## config.mk

```make
export PLATFORM = ihp-sg13g2
export DESIGN_NAME = dcache_snoop_responder_flat
export DESIGN_NICKNAME = d
export VERILOG_FILES = /design/src/rtl/dcache_snoop_responder_if.sv /design/src/rtl/dcache_snoop_responder.sv /design/src/flat_wrapper.sv
export SDC_FILE = /design/constraint.sdc
export NUM_CORES = 1
export LEC_CHECK = 0
export ABC_AREA = 1
export BUFFER_PORTS_ARGS = -buffer_cell sg13g2_buf_2
export CAP_MARGIN = 25
export CELL_PAD_IN_SITES_DETAIL_PLACEMENT = 1
export CELL_PAD_IN_SITES_GLOBAL_PLACEMENT = 1
export CORE_MARGIN = 20
export CORE_UTILIZATION = 25
export DETAILED_ROUTE_END_ITERATION = 10
export HOLD_SLACK_MARGIN = 0.15
export PLACE_DENSITY_LB_ADDON = 0.05
export SLEW_MARGIN = 20
export SYNTH_ARGS = -nofsm -noshare
export SYNTH_HDL_FRONTEND = slang
export SYNTH_SLANG_ARGS = --single-unit
```

## constraint.sdc

```tcl
create_clock -name CLK -period 2.2 [get_ports CLK]
set_clock_uncertainty 0.2 [all_clocks]
set_input_delay 0.33 -clock CLK [delete_from_list [all_inputs] [get_ports CLK]]
set_output_delay 0.33 -clock CLK [all_outputs]
set_load 0.02 [all_outputs]
```

## src/rtl/dcache_snoop_responder_if.sv

```systemverilog
// Snoop/invalidate bus between the coherence controller, the dcache frame arrays
// and the snoop responder. The master side is the controller plus frame storage.
interface dcache_snoop_responder_if #(
  parameter int SETS = 8,
  parameter int WAYS = 2
);
  localparam int IDX_W = $clog2(SETS);
  localparam int TAG_W = 32 - IDX_W - 3;
  localparam int WAY_W = $clog2(WAYS);

  // Supply handshake: while cctrans is high, dstore/daddr hold one word; the word
  // is accepted at the rising edge of any cycle in which dwait is low.
  logic                  ccwait;
  logic                  ccinv;
  logic [31:0]           ccsnoopaddr;
  logic                  dwait;

  logic [IDX_W-1:0]      snp_idx;
  logic [WAYS-1:0]       way_valid;
  logic [WAYS-1:0]       way_dirty;
  logic [WAYS*TAG_W-1:0] way_tag;
  logic [WAYS*64-1:0]    way_data;

  logic                  upd_en;
  logic [WAY_W-1:0]      upd_way;
  logic [IDX_W-1:0]      upd_idx;
  logic                  upd_valid;
  logic                  upd_dirty;

  logic                  cctrans;
  logic [31:0]           dstore;
  logic [31:0]           daddr;
  logic                  snp_active;

  logic [31:0]           link_addr;
  logic                  link_valid;
  logic                  link_clear;

  modport master (
    output ccwait, ccinv, ccsnoopaddr, dwait,
    output way_valid, way_dirty, way_tag, way_data,
    output link_addr, link_valid,
    input  snp_idx, upd_en, upd_way, upd_idx, upd_valid, upd_dirty,
    input  cctrans, dstore, daddr, snp_active, link_clear
  );

  modport slave (
    input  ccwait, ccinv, ccsnoopaddr, dwait,
    input  way_valid, way_dirty, way_tag, way_data,
    input  link_addr, link_valid,
    output snp_idx, upd_en, upd_way, upd_idx, upd_valid, upd_dirty,
    output cctrans, dstore, daddr, snp_active, link_clear
  );
endinterface

```

## src/rtl/dcache_snoop_responder.sv

```systemverilog
// Cache-side MSI snoop responder: supplies Modified blocks on snoop hits, downgrades
// them to Shared, invalidates on ccinv and clears a matching LL/SC reservation.
module dcache_snoop_responder #(
  parameter int SETS = 8,
  parameter int WAYS = 2
) (
  input  logic                          CLK,
  input  logic                          nRST,
  dcache_snoop_responder_if.slave       bus,
  output logic [2:0]                    dbg_state
);
  localparam int IDX_W = $clog2(SETS);
  localparam int TAG_W = 32 - IDX_W - 3;
  localparam int WAY_W = $clog2(WAYS);

  typedef enum logic [2:0] {
    IDLE  = 3'd0,
    SUP0  = 3'd1,
    SUP1  = 3'd2,
    HOLD  = 3'd3,
    INVAL = 3'd4
  } state_t;

  state_t state, state_n;

  logic [TAG_W-1:0] snp_tag;
  logic [IDX_W-1:0] snp_idx_w;

  logic             hit_any;
  logic [WAY_W-1:0] hit_way;
  logic             hitm_any;
  logic [WAY_W-1:0] hitm_way;
  logic [31:0]      sup_word0;
  logic [31:0]      sup_word1;

  logic             hit_q;
  logic [WAY_W-1:0] way_q;
  logic [IDX_W-1:0] idx_q;
  logic [TAG_W-1:0] tag_q;
  logic [28:0]      base_q;
  logic [31:0]      word1_q;
  logic [31:0]      dstore_q;
  logic [31:0]      daddr_q;
  logic             cctrans_q;

  logic             load_inv;
  logic             load_sup;
  logic             adv_word;
  logic             sup_done;
  logic             link_match;

  logic             unused_addr_bits;

  assign snp_tag   = bus.ccsnoopaddr[31 -: TAG_W];
  assign snp_idx_w = bus.ccsnoopaddr[3 +: IDX_W];
  assign unused_addr_bits = ^{bus.ccsnoopaddr[2:0], bus.link_addr[2:0]};

  // Descending scan so the lowest matching way is the last writer and wins.
  always_comb begin
    hit_any   = 1'b0;
    hit_way   = '0;
    hitm_any  = 1'b0;
    hitm_way  = '0;
    sup_word0 = '0;
    sup_word1 = '0;
    for (int k = WAYS - 1; k >= 0; k--) begin
      if (bus.way_valid[k] && (bus.way_tag[k*TAG_W +: TAG_W] == snp_tag)) begin
        hit_any = 1'b1;
        hit_way = WAY_W'(k);
        if (bus.way_dirty[k]) begin
          hitm_any  = 1'b1;
          hitm_way  = WAY_W'(k);
          sup_word0 = bus.way_data[k*64 +: 32];
          sup_word1 = bus.way_data[k*64+32 +: 32];
        end
      end
    end
  end

  assign link_match = bus.link_valid && (bus.link_addr[31:3] == {tag_q, idx_q});

  always_ff @(posedge CLK or negedge nRST) begin
    if (!nRST) begin
      state <= IDLE;
    end else begin
      state <= state_n;
    end
  end

  always_comb begin
    state_n       = state;
    load_inv      = 1'b0;
    load_sup      = 1'b0;
    adv_word      = 1'b0;
    sup_done      = 1'b0;
    bus.upd_en    = 1'b0;
    bus.upd_way   = '0;
    bus.upd_idx   = '0;
    bus.upd_valid = 1'b0;
    bus.upd_dirty = 1'b0;
    bus.link_clear = 1'b0;
    case (state)
      IDLE: begin
        if (bus.ccinv) begin
          load_inv = 1'b1;
          state_n  = INVAL;
        end else if (bus.ccwait && hitm_any) begin
          load_sup = 1'b1;
          state_n  = SUP0;
        end else if (bus.ccwait) begin
          state_n  = HOLD;
        end
      end
      SUP0: begin
        if (!bus.dwait) begin
          adv_word = 1'b1;
          state_n  = SUP1;
        end
      end
      SUP1: begin
        if (!bus.dwait) begin
          sup_done      = 1'b1;
          bus.upd_en    = 1'b1;
          bus.upd_way   = way_q;
          bus.upd_idx   = idx_q;
          bus.upd_valid = 1'b1;
          bus.upd_dirty = 1'b0;
          state_n       = IDLE;
        end
      end
      HOLD: begin
        if (bus.ccinv) begin
          load_inv = 1'b1;
          state_n  = INVAL;
        end else if (!bus.ccwait) begin
          state_n  = IDLE;
        end
      end
      INVAL: begin
        // A miss still checks the reservation: the link may name a block we lost earlier.
        bus.upd_en     = hit_q;
        bus.upd_way    = hit_q ? way_q : '0;
        bus.upd_idx    = hit_q ? idx_q : '0;
        bus.link_clear = link_match;
        state_n        = IDLE;
      end
      default: begin
        state_n = IDLE;
      end
    endcase
  end

  // dstore/daddr/cctrans are registered so the controller's latched copy stays stable.
  always_ff @(posedge CLK or negedge nRST) begin
    if (!nRST) begin
      hit_q     <= 1'b0;
      way_q     <= '0;
      idx_q     <= '0;
      tag_q     <= '0;
      base_q    <= '0;
      word1_q   <= '0;
      dstore_q  <= '0;
      daddr_q   <= '0;
      cctrans_q <= 1'b0;
    end else begin
      if (load_inv) begin
        hit_q <= hit_any;
        way_q <= hit_way;
        idx_q <= snp_idx_w;
        tag_q <= snp_tag;
      end
      if (load_sup) begin
        hit_q     <= 1'b1;
        way_q     <= hitm_way;
        idx_q     <= snp_idx_w;
        tag_q     <= snp_tag;
        base_q    <= bus.ccsnoopaddr[31:3];
        word1_q   <= sup_word1;
        dstore_q  <= sup_word0;
        daddr_q   <= {bus.ccsnoopaddr[31:3], 3'b000};
        cctrans_q <= 1'b1;
      end
      if (adv_word) begin
        dstore_q <= word1_q;
        daddr_q  <= {base_q, 3'b100};
      end
      if (sup_done) begin
        dstore_q  <= '0;
        daddr_q   <= '0;
        cctrans_q <= 1'b0;
      end
    end
  end

  assign bus.snp_idx    = snp_idx_w;
  assign bus.cctrans    = cctrans_q;
  assign bus.dstore     = dstore_q;
  assign bus.daddr      = daddr_q;
  assign bus.snp_active = (state != IDLE) || bus.ccwait || bus.ccinv;
  assign dbg_state      = state;

endmodule

```

## src/flat_wrapper.sv

```systemverilog
// flat-port wrapper written by rule: the top's interface ports become plain ports
module dcache_snoop_responder_flat 
#(
  parameter int SETS = 8,
  parameter int WAYS = 2
)
  (CLK, nRST, dbg_state, bus_ccwait, bus_ccinv, bus_ccsnoopaddr, bus_dwait, bus_way_valid, bus_way_dirty, bus_way_tag, bus_way_data, bus_link_addr, bus_link_valid, bus_snp_idx, bus_upd_en, bus_upd_way, bus_upd_idx, bus_upd_valid, bus_upd_dirty, bus_cctrans, bus_dstore, bus_daddr, bus_snp_active, bus_link_clear);
  dcache_snoop_responder_if #(.SETS(SETS), .WAYS(WAYS)) bus_i ();
  input  logic CLK;
  input  logic nRST;
  output logic [2:0] dbg_state;
  input wire logic [$bits(bus_i.ccwait)-1:0] bus_ccwait;
  input wire logic [$bits(bus_i.ccinv)-1:0] bus_ccinv;
  input wire logic [$bits(bus_i.ccsnoopaddr)-1:0] bus_ccsnoopaddr;
  input wire logic [$bits(bus_i.dwait)-1:0] bus_dwait;
  input wire logic [$bits(bus_i.way_valid)-1:0] bus_way_valid;
  input wire logic [$bits(bus_i.way_dirty)-1:0] bus_way_dirty;
  input wire logic [$bits(bus_i.way_tag)-1:0] bus_way_tag;
  input wire logic [$bits(bus_i.way_data)-1:0] bus_way_data;
  input wire logic [$bits(bus_i.link_addr)-1:0] bus_link_addr;
  input wire logic [$bits(bus_i.link_valid)-1:0] bus_link_valid;
  output wire logic [$bits(bus_i.snp_idx)-1:0] bus_snp_idx;
  output wire logic [$bits(bus_i.upd_en)-1:0] bus_upd_en;
  output wire logic [$bits(bus_i.upd_way)-1:0] bus_upd_way;
  output wire logic [$bits(bus_i.upd_idx)-1:0] bus_upd_idx;
  output wire logic [$bits(bus_i.upd_valid)-1:0] bus_upd_valid;
  output wire logic [$bits(bus_i.upd_dirty)-1:0] bus_upd_dirty;
  output wire logic [$bits(bus_i.cctrans)-1:0] bus_cctrans;
  output wire logic [$bits(bus_i.dstore)-1:0] bus_dstore;
  output wire logic [$bits(bus_i.daddr)-1:0] bus_daddr;
  output wire logic [$bits(bus_i.snp_active)-1:0] bus_snp_active;
  output wire logic [$bits(bus_i.link_clear)-1:0] bus_link_clear;
  assign bus_i.ccwait = bus_ccwait;
  assign bus_i.ccinv = bus_ccinv;
  assign bus_i.ccsnoopaddr = bus_ccsnoopaddr;
  assign bus_i.dwait = bus_dwait;
  assign bus_i.way_valid = bus_way_valid;
  assign bus_i.way_dirty = bus_way_dirty;
  assign bus_i.way_tag = bus_way_tag;
  assign bus_i.way_data = bus_way_data;
  assign bus_i.link_addr = bus_link_addr;
  assign bus_i.link_valid = bus_link_valid;
  assign bus_snp_idx = bus_i.snp_idx;
  assign bus_upd_en = bus_i.upd_en;
  assign bus_upd_way = bus_i.upd_way;
  assign bus_upd_idx = bus_i.upd_idx;
  assign bus_upd_valid = bus_i.upd_valid;
  assign bus_upd_dirty = bus_i.upd_dirty;
  assign bus_cctrans = bus_i.cctrans;
  assign bus_dstore = bus_i.dstore;
  assign bus_daddr = bus_i.daddr;
  assign bus_snp_active = bus_i.snp_active;
  assign bus_link_clear = bus_i.link_clear;
  dcache_snoop_responder #(.SETS(SETS), .WAYS(WAYS)) u_core (.CLK(CLK), .nRST(nRST), .bus(bus_i), .dbg_state(dbg_state));
endmodule
```

==> out/metrics.yaml, run 1 <==
synthCells: 1561
vias: 12400
cts_buffers: 49
critPathKind: "in2reg"
die_height_um: 322
crit_family: "buffers and inverters"
clock-root-buffer: "buf_16"
critPathArrivalTime_ns: 2.07
ys_seq_elements: 158
grt_pass1_wl_um: 106000
clock_path_buffers: 3
wl_um: 72800
power.density_nw_per_um2: 447
cts_sinks: 158
clock_latency_ns: 0.29
seq_area_frac_synth_pct: 39.0
violations: "fanout limit"
tap_cells: 0
nFillCells: 5703
synth_ff_type: "dfrbpq_1"
rsz0062_at_grt: "yes"
dp_slack_ns: -0.0897
crit_buf_inv: 7
cellLeakagePower_nw: 3000
hpwl_um: 57900
ir_drop_uv: 9350
fin_tns_setup_ns: 0
die_w_um: 322
overflow: 0
crit_path_end_kind: "register"
drv_fanout: 1
io_buffers: 324
synthTopCellsByArea: "dfrbpq_1 (39%), nand2_1 (13%), nand3_1 (8.0%), nor2_1 (7.1%), a21oi_1 (5.9%)"
grt_usage_pct: 9.12
start_kind: "input pin"
required_ns: 2.17
drive_gt1_share_pct: 23.0
final-seq-area_um2: 7740
final.period_utilization_pct: 95.4
outcome: "finished with violations"
syn_area_um2: 19900
synth_top_area_share_pct: 39.0
hold_violations: 0
dp.cells: 2005
yosysMostFrequentCell: "nand2_1"
slowest_stage: "dlygate4sd3_1"
insertedDiodeCount: 0
dr.pass1.iters: 6
layout_min_cycle_time_ns: 2.10
yosysTopAreaCell: "dfrbpq_1"
clock.fmax_mhz: 476
die_area_um2: 104000
hold_class: "reg2reg"
yosys_warnings: 1
tritoncts: "done"
wl_per_cell_um: 31.3
via_per_inst: 5.33
rows: 73
syn_avg_cell_area_um2: 12.7
slew_viol_final: 0
stdcell_count: 2324
worst_slew_pin_slew_ns: 0.287
fin_ws_ns: 0.100
clkSlewWorstSetupHoldPaths_ns: 0.02
antenna_found_initial: 0
final-setup-viol-count: 0
grt_start_max_net_pins: 17
start_util_pct: 25.6
cp_slowest_stage_delay_ns: 0.38
ant_nets: 0
yosys.cell_types.count: 30
final_net_count: 2578
drtIter0Drc: 397
cap_violations: 0
critical_path.cell_chain: "dlygate4sd3_1 > buf_8 > xor2_1 > inv_2 > nand2_2 > nor2_2 > nand2_2 > nor2_2 > nand3_1 > nand2_1 > nand3_1 > buf_4 > buf_8 > buf_1 > nand2_2 > buf_1 > nand2_1 > nand2_1"
core_region_area_um2: 77600
max_slew_margin_pct: 88.6
cp_max_fo: 7
multi_input_area_um2: 9610
ys_top_cells_by_count: "nand2_1 (366), nor2_1 (194), nand3_1 (176)"
utilization_pct: 39.0
gp_congestion: 0.568
area_delta_synth_final_pct: 52.6
drcViolationCount: 0
r2r_setup_slack_ns: 0.38
ioPinCount: 334
grt_pass1_vias: 14000
htreeDepth: 5
-- registers in the layout, summed over array words and instances, names as in the netlist --
register / flops
u_core.base_q: 29
u_core.bus.cctrans: 1
u_core.bus.daddr: 30
u_core.bus.dstore: 32
u_core.dbg_state: 3
u_core.hit_q: 1
u_core.idx_q: 3
u_core.tag_q: 26
u_core.way_q: 1
u_core.word1_q: 32
-- layout by cell type (no fill, tap or decap), types with 5 or more instances in the layout --
cell,count
o21ai_1,82
nor2_2,12
nor2_1,191
dlygate4sd3_1,259
xor2_1,5
a21oi_1,127
inv_1,143
nor3_1,8
buf_2,361
nand4_1,10
nand3_1,176
dfrbpq_1,158
nor2b_1,43
nand2_2,39
nand2_1,363
buf_16,54
a221oi_1,8
buf_1,158
and2_1,6
inv_2,12
inv_4,5
xnor2_1,28
buf_8,29
nand2b_1,14
buf_4,16
-- worst reg2reg max path, delay by kind of cell (launching register included) --
family / cells / stage delay [ns]
buffers and inverters: 4 / 0.70
DFF: 1 / 0.21
and+or+nand+nor: 5 / 0.58
-- repair_timing --
item                                   in CTS  in global routing
gates resized for setup                     1                 26
setup buffers                               0                  9
hold buffers                              259                  0
pin swaps                                   0                  7
endpoints found under the hold margin     158                  0
setup endpoints to repair                   4                152
-- power breakdown --
| group | total (W) | internal, W | switching [W] |
|---|---|---|---|
| clock network | 0.00449 | 0.00323 | 0.00126 |
| logic | 0.00387 | 0.00197 | 0.00190 |
| registers | 0.00517 | 0.00488 | 0.000292 |
-- logic make-up (layout without fill, tap and decap cells) --
group           after synthesis  after routing  share of synthesized area (%)
buf+inv                     276           1037                           12.8
flops                       158            158                           39.0
compound gates              221            221                           10.3
other cells                   1              3                         0.0365
xor+xnor                     33             33                           2.41
simple gates                872            872                           35.4
-- cell type report --
cell class | instances | area share [%]
Multi-Input combinational cell | 1126 | 31.7
Timing Repair Buffer | 828 | 32.3
Clock inverter | 2 | 0.0359
Sequential cell | 158 | 25.5
Clock buffer | 49 | 7.33
Inverter | 158 | 3.00
Tie cell | 3 | 0.0718
-- stage by stage --
stage / power (W) / hold slack, ns / instance area (um2)
floorplan: 0.00678 / 0.0691 / 19900
global placement: 0.00820 / 0.0779 / 23600
detailed placement: 0.00820 / 0.0851 / 23600
CTS: 0.0136 / 0.153 / 30100
global route: 0.0142 / 0.151 / 30300
finish: 0.0135 / 0.135 / 30300
-- worst paths after layout --
| check | end | cells after the start | startpoint |
|---|---|---|---|
| min in group asynchronous | u_core.tag_q[2]$_DFFE_PN0P_ | 2 | nRST |
| max in group asynchronous | u_core.word1_q[22]$_DFFE_PN0P_ | 5 | nRST |
| hold / removal | u_core.bus.daddr[26]$_DFFE_PN0P_ | 2 | u_core.bus.daddr[26]$_DFFE_PN0P_ |
| setup reg to reg | u_core.bus.dstore[29]$_DFFE_PN0P_ | 9 | u_core.dbg_state[0]$_DFFE_PN0P_ |
| setup / recovery | u_core.idx_q[2]$_DFFE_PN0P_ | 18 | bus_ccsnoopaddr[25] |
| hold reg to reg | u_core.bus.daddr[26]$_DFFE_PN0P_ | 2 | u_core.bus.daddr[26]$_DFFE_PN0P_ |
-- routing by layer --
metal / track usage (%) / wire [um]
Metal4: 0 / 345
Metal2: 21.8 / 38300
Metal5: 0 / 0
Metal3: 15.3 / 34200
No activity file was read; power rests on OpenSTA's default activity.
==> run 2: changes to the inputs <==
--- a/config.mk
+++ b/config.mk
@@ -15,6 +15,8 @@
 export DETAILED_ROUTE_END_ITERATION = 10
 export HOLD_SLACK_MARGIN = 0.15
 export PLACE_DENSITY_LB_ADDON = 0.05
+export RECOVER_POWER = 25
+export SETUP_SLACK_MARGIN = 0.5
 export SLEW_MARGIN = 20
 export SYNTH_ARGS = -nofsm -noshare
 export SYNTH_HDL_FRONTEND = slang
==> run 2 against run 1 <==
Net effect: the run still ends with fanout limit unresolved; combinational power up 13%; clock-buffer cell count is the same; sequential cell count unchanged; fmax is 13% higher; via count increased by 4.7%; worst setup slack improved by 0.24 ns; register-to-register slack gained 0.16 ns; cell area grew 12%; critical endpoint is now u_core.way_q$_DFFE_PN0P_; largest power group unchanged.
==> out/metrics.yaml, run 2 (synthesis gave the netlist of run 1 again) <==
grt_pass1_vias: 14400  # was 14,000
gp_congestion: 0.562  # was 0.568
final_net_count: 2700  # was 2,578
ant_nets: 0  # unchanged
cellLeakagePower_nw: 2830  # was 3000 nW
placed_cell_area_um2: 23500  # was 23,600 um2
worst_slew_pin_slew_ns: 0.296  # was 0.287 ns
wl_metal3_um: 35800  # was 34,200 um
swShare_pct: 25.9  # was 25.5%
start_kind: "input pin"  # unchanged
grt_usage_pct: 9.44  # was 9.12%
outcome: "finished with violations"  # unchanged
drcViolationCount: 0  # unchanged
dr.max_layer_used: "Metal4"  # unchanged
rsz0062_at_grt: "yes"  # unchanged
power.switching_w: 0.00364  # was 0.00345 W
via_per_inst: 5.30  # was 5.33
clock_path_buffers: 3  # unchanged
die_height_um: 322  # unchanged
hold_violations: 0  # unchanged
hold_class: "reg2reg"  # unchanged
layout_min_cycle_time_ns: 1.86  # was 2.10 ns
die_w_um: 322  # unchanged
clock_latency_ns: 0.29  # about the same
pwr-share-clk_pct: 31.9  # was 33.1%
crit_path_end_kind: "register"  # unchanged
antenna_found_initial: 2  # was 0
max_slew_margin_pct: 88.2  # was 88.6%
cap_violations: 0  # unchanged
hpwl_um: 57600  # was 57,900 um
tritoncts: "done"  # unchanged
dr.pass1.iters: 4  # was 6
critPathKind: "in2reg"  # unchanged
cp_max_fo: 2  # was 7
wl_um: 76100  # was 72,800 um
final-setup-viol-count: 0  # unchanged
die_area_um2: 104000  # unchanged
io_buffers: 324  # unchanged
combPwrFrac_pct: 31.3  # was 28.6%
required_ns: 2.18  # was 2.17 ns
p_seq_share_pct: 36.8  # was 38.2%
metal2_length_um: 39400  # was 38,300 um
violations: "fanout limit"  # unchanged
drv_fanout: 1  # unchanged
wl_metal4_um: 895  # was 345 um
grt_start_max_net_pins: 17  # unchanged
drive_gt1_share_pct: 31.2  # was 23.0%
clock.fmax_mhz: 537  # was 476 MHz
drtIter0Drc: 417  # was 397
htreeDepth: 5  # unchanged
intPower_w: 0.0104  # was 0.0101 W
clkSlewWorstSetupHoldPaths_ns: 0.02  # about the same
vias: 13000  # was 12,400
layout_common_cells: "buf_1 (298), dlygate4sd3_1 (273), buf_2 (261)"  # was nand2_1 (363), buf_2 (361), dlygate4sd3_1 (259)
start_util_pct: 25.6  # unchanged
insertedDiodeCount: 0  # unchanged
tap_cells: 0  # unchanged
final.period_utilization_pct: 84.7  # was 95.4%
critPathArrivalTime_ns: 1.84  # was 2.07 ns
rows: 73  # unchanged
grt_pass1_wl_um: 109000  # was 106,000 um
overflow: 0  # unchanged
cts_sinks: 158  # unchanged
final_common_cell: "buf_1"  # was nand2_1
core_region_area_um2: 77600  # unchanged
nFillCells: 5534  # was 5,703
fin_area_um2: 33900  # was 30,300 um2
power_w: 0.0140  # was 0.0135 W
slew_viol_final: 0  # unchanged
cts_buffers: 49  # unchanged
ir_drop_uv: 21000  # was 9350 uV
ioPinCount: 334  # unchanged
wl_per_cell_um: 31.1  # was 31.3 um
clock-root-buffer: "buf_16"  # unchanged
area_delta_synth_final_pct: 70.9  # was 52.6%
power.density_nw_per_um2: 413  # was 447 nW/um2
timing.hold.ws_ns: 0.160  # was 0.135 ns
## run 2: path summary, 6_finish.rpt
check | start | endpoint | slack, ns | depth (start not counted)
max in group asynchronous | nRST | u_core.bus.dstore[28]$_DFFE_PN0P_ | 0.36 | 5
max reg2reg | u_core.dbg_state[2]$_DFFE_PN0P_ | u_core.bus.dstore[6]$_DFFE_PN0P_ | 0.54 | 13
min in group asynchronous | nRST | u_core.tag_q[10]$_DFFE_PN0P_ | 0.52 | 2
max | bus_way_tag[23] | u_core.way_q$_DFFE_PN0P_ | 0.34 | 22
min | u_core.way_q$_DFFE_PN0P_ | u_core.way_q$_DFFE_PN0P_ | 0.16 | 2
min reg2reg | u_core.way_q$_DFFE_PN0P_ | u_core.way_q$_DFFE_PN0P_ | 0.16 | 2
## run 2: power by group through the flow
stage,logic [W],clock network (W),registers (W)
2_1_floorplan,0.00139,0,0.00540
3_3_place_gp,0.00299,0,0.00523
3_5_place_dp,0.00298,0,0.00524
4_1_cts,0.00424,0.00452,0.00517
5_1_grt,0.00480,0.00465,0.00523
6_report,0.00439,0.00447,0.00516
## run 2: what timing repair did
action                     CTS  global route
setup endpoints to repair  160           164
hold buffers               273             0
gates resized for setup    242           233
setup buffers               99            28
hold endpoints to repair   161             0
pin swaps                   78            58
## run 2: cell type report
cell class / instances / area, um2 / share of cell area [%]
inverter: 158 / 1010 / 2.99
multi-input combinational: 1126 / 10600 / 31.1
timing repair buffer: 950 / 12300 / 36.4
tie: 3 / 21.8 / 0.0642
sequential: 158 / 7750 / 22.8
clock inverter: 2 / 10.9 / 0.0321
clock buffer: 49 / 2220 / 6.55
## run 2: routing by layer
metal	GRT usage, %	vias to the layer above
Metal1	-	6858
Metal2	22.2	6004
Metal3	16.1	102
Metal4	0.0537	0
Metal5	0	-
## run 2: stage by stage
step                cells  utilization (%)  setup TNS [ns]  setup slack, ns
finish               2446             43.7               0            0.337
floorplan            1563                -               0            0.495
CTS                  2418             41.7               0            0.381
global route         2446             43.7               0            0.226
global placement     1993             30.2               0           0.0142
detailed placement   1995             30.3           -3.07           -0.115
## run 2: worst max-delay path, stage by stage
cell     delay (ns)
buf_16         0.06
inv_8          0.02
nor2_2         0.04
buf_1          0.07
buf_1          0.06
buf_1          0.07
buf_1          0.07
buf_1          0.07
buf_1          0.07
buf_2          0.08
buf_1          0.07
buf_2          0.08
nor2_2         0.05
nand2_1        0.05
nor2_1         0.07
nand3_1        0.10
nor2_2         0.10
nand3_1        0.14
nand4_1        0.07
nand2_1        0.08
inv_1          0.05
nand2_1        0.04
==> run 3: changes to the inputs <==
==> constraint.sdc (replaced) <==
create_clock -name CLK -period 1.9 [get_ports CLK]
set_clock_uncertainty 0.2 [all_clocks]
set_input_delay 0.285 -clock CLK [delete_from_list [all_inputs] [get_ports CLK]]
set_output_delay 0.285 -clock CLK [all_outputs]
set_load 0.02 [all_outputs]
==> run 3 against run 2 <==
Net effect: the flow still finishes with violations (fanout limit); first-iteration DRC count increased by 0.48%; cell count is 5.8% higher; cell area rose by 10%; critical path depth down 4; clock power is 17% higher; largest cell class unchanged; largest power group unchanged; highest routed layer is now Metal5.
==> out/metrics.yaml, run 3 (synthesis gave the netlist of run 1 again) <==
outcome: "finished with violations"  # unchanged
violations: "fanout limit"  # unchanged
cap_violations: 0  # unchanged
clock.fmax_mhz: 548
ant_nets: 0  # unchanged
hpwl_um: 59400  # was 57,600 um
wl_per_cell_um: 30.7  # was 31.1 um
final-setup-viol-count: 0  # unchanged
drv_fanout: 1  # unchanged
metal2_length_um: 43000  # was 39,400 um
power_w: 0.0168  # was 0.0140 W
cp_max_fo: 8  # was 2
rsz0062_at_grt: "yes"  # unchanged
max_slew_margin_pct: 90.1  # was 88.2%
tritoncts: "done"  # unchanged
grt_start_max_net_pins: 17  # unchanged
swShare_pct: 26.3  # was 25.9%
drtIter0Drc: 419  # was 417
final.period_utilization_pct: 96.0
critPathArrivalTime_ns: 1.80  # was 1.84 ns
worst_slew_pin_slew_ns: 0.249  # was 0.296 ns
clock-root-buffer: "buf_16"  # unchanged
tap_cells: 0  # unchanged
stdcell_count: 2587  # was 2,446
wl_metal3_um: 35400  # was 35,800 um
grt_pass1_vias: 15100  # was 14,400
dr.pass1.iters: 4  # unchanged
layout_min_cycle_time_ns: 1.82
combPwrFrac_pct: 33.5  # was 31.3%
multi_input_area_um2: 10800  # was 10,600 um2
cts_buffers: 49  # unchanged
final-seq-area_um2: 7750  # about the same
start_kind: "input pin"  # unchanged
cellLeakagePower_nw: 2690  # was 2830 nW
required_ns: 1.88  # was 2.18 ns
power.switching_w: 0.00443  # was 0.00364 W
clkSlewWorstSetupHoldPaths_ns: 0.02  # about the same
wl_um: 79500  # was 76,100 um
layout_common_cells: "buf_2 (330), dlygate4sd3_1 (307), buf_1 (280)"  # was buf_1 (298), dlygate4sd3_1 (273), buf_2 (261)
io_buffers: 324  # unchanged
via_per_inst: 5.19  # was 5.30
area_delta_synth_final_pct: 88.8  # was 70.9%
clock_path_buffers: 3  # unchanged
rows: 73  # unchanged
overflow: 0  # unchanged
cts_sinks: 158  # unchanged
final_net_count: 2840  # was 2,700
slew_viol_final: 0  # unchanged
gp_congestion: 0.555  # was 0.562
wl_metal4_um: 1090  # was 895 um
vias: 13400  # was 13,000
hold_class: "in2reg"  # was reg2reg
drive_gt1_share_pct: 36.8  # was 31.2%
grt_usage_pct: 9.87  # was 9.44%
ir_drop_uv: 21800  # was 21,000 uV
ioPinCount: 334  # unchanged
die_height_um: 322  # unchanged
critPathKind: "in2reg"  # unchanged
htreeDepth: 5  # unchanged
nFillCells: 5332  # was 5,534
dp.cells: 2109  # was 1,995
antenna_found_initial: 2  # unchanged
clock_latency_ns: 0.29  # about the same
die_w_um: 322  # unchanged
crit_path_end_kind: "register"  # unchanged
final_common_cell: "buf_2"  # was buf_1
power.density_nw_per_um2: 449  # was 413 nW/um2
p_seq_share_pct: 35.6  # was 36.8%
hold_violations: 0  # unchanged
intPower_w: 0.0124  # was 0.0104 W
pwr-share-clk_pct: 31.0  # was 31.9%
die_area_um2: 104000  # unchanged
grt_pass1_wl_um: 115000  # was 109,000 um
core_region_area_um2: 77600  # unchanged
start_util_pct: 25.6  # unchanged
drcViolationCount: 0  # unchanged
[run 3: cell types whose count changed in the layout (fill, tap and decap cells not counted), moves of 3 or more]
cell	previous run	this run
buf_1	298	280
buf_2	261	330
a21oi_1	106	75
dlygate4sd3_1	273	307
nand2_2	176	213
inv_8	6	3
nor2b_2	9	5
nand2_1	226	189
buf_16	88	130
a21oi_2	24	55
nor2b_1	34	38
inv_2	13	18
buf_4	30	24
buf_8	49	67
[run 3: layout make-up]
class                           count  area share (%)
Clock inverter                      2          0.0290
Timing Repair Buffer             1090            41.8
Inverter                          158            2.60
Clock buffer                       49            5.93
Tie cell                            3          0.0581
Antenna cell                        1          0.0145
Sequential cell                   158            20.7
Multi-Input combinational cell   1126            28.9
[run 3: power groups by stage]
stage	Sequential [W]	Clock [W]	Combinational [W]
6_report	0.00600	0.00522	0.00564
5_1_grt	0.00608	0.00544	0.00612
4_1_cts	0.00599	0.00525	0.00526
3_5_place_dp	0.00608	0	0.00361
3_3_place_gp	0.00607	0	0.00359
2_1_floorplan	0.00626	0	0.00172
[run 3: final timing paths]
path                       cells past startpoint                              start  slack [ns]                                end
hold / removal                                 5                          bus_ccinv        0.11    u_core.dbg_state[0]$_DFFE_PN0P_
max in group asynchronous                      4                               nRST        0.43   u_core.bus.daddr[21]$_DFFE_PN0P_
setup reg to reg                              14    u_core.dbg_state[0]$_DFFE_PN0P_        0.18        u_core.idx_q[1]$_DFFE_PN0P_
setup / recovery                              18                bus_ccsnoopaddr[13]        0.08        u_core.idx_q[1]$_DFFE_PN0P_
min in group asynchronous                      2                               nRST        0.35      u_core.base_q[23]$_DFFE_PN0P_
hold reg to reg                                2  u_core.bus.dstore[31]$_DFFE_PN0P_        0.14  u_core.bus.dstore[31]$_DFFE_PN0P_
[run 3: stage by stage]
stage	hold slack, ns	instance area (um2)	setup TNS [ns]	utilization, %	worst slack [ns]
after global placement	0.0801	24600	-45.08	31.7	-0.372
after detailed placement	0.0843	24600	-54.72	31.7	-0.474
after CTS	0.0408	35200	0	45.3	0.130
after floorplan	0.0683	20300	0	-	0.245
after global routing	0.144	37500	0	48.3	0.000482
final	0.113	37500	0	48.3	0.0761
[run 3: metal layers]
metal   global-route usage, %  vias up  part of all wire, %
Metal1                      -     7138                    -
Metal2                   23.9     6179                   54
Metal3                   16.1      108                   45
Metal4                  0.190        2                  1.4
Metal5                      0        -               0.0013
[run 3: repair_timing]
| item | 4_1_cts | 5_1_grt |
|---|---|---|
| pin swaps | 105 | 113 |
| setup buffers | 77 | 41 |
| hold buffers | 298 | 10 |
| gates resized for setup | 405 | 212 |
| setup endpoints to repair | 164 | 166 |
| hold endpoints to repair | 160 | 21 |
[run 3: critical path, stage by stage]
cell and delay, ns:
buf_16 0.06, xnor2_1 0.14, buf_1 0.12, nand2_2 0.07, nor2_2 0.09, nand2_2 0.08
nor2_2 0.05, nand3_1 0.11, nand2_2 0.05, nand3_1 0.12, buf_2 0.12, buf_8 0.09
buf_16 0.09, buf_16 0.08, buf_16 0.07, buf_16 0.07, nand3_1 0.05, nand2_1 0.07
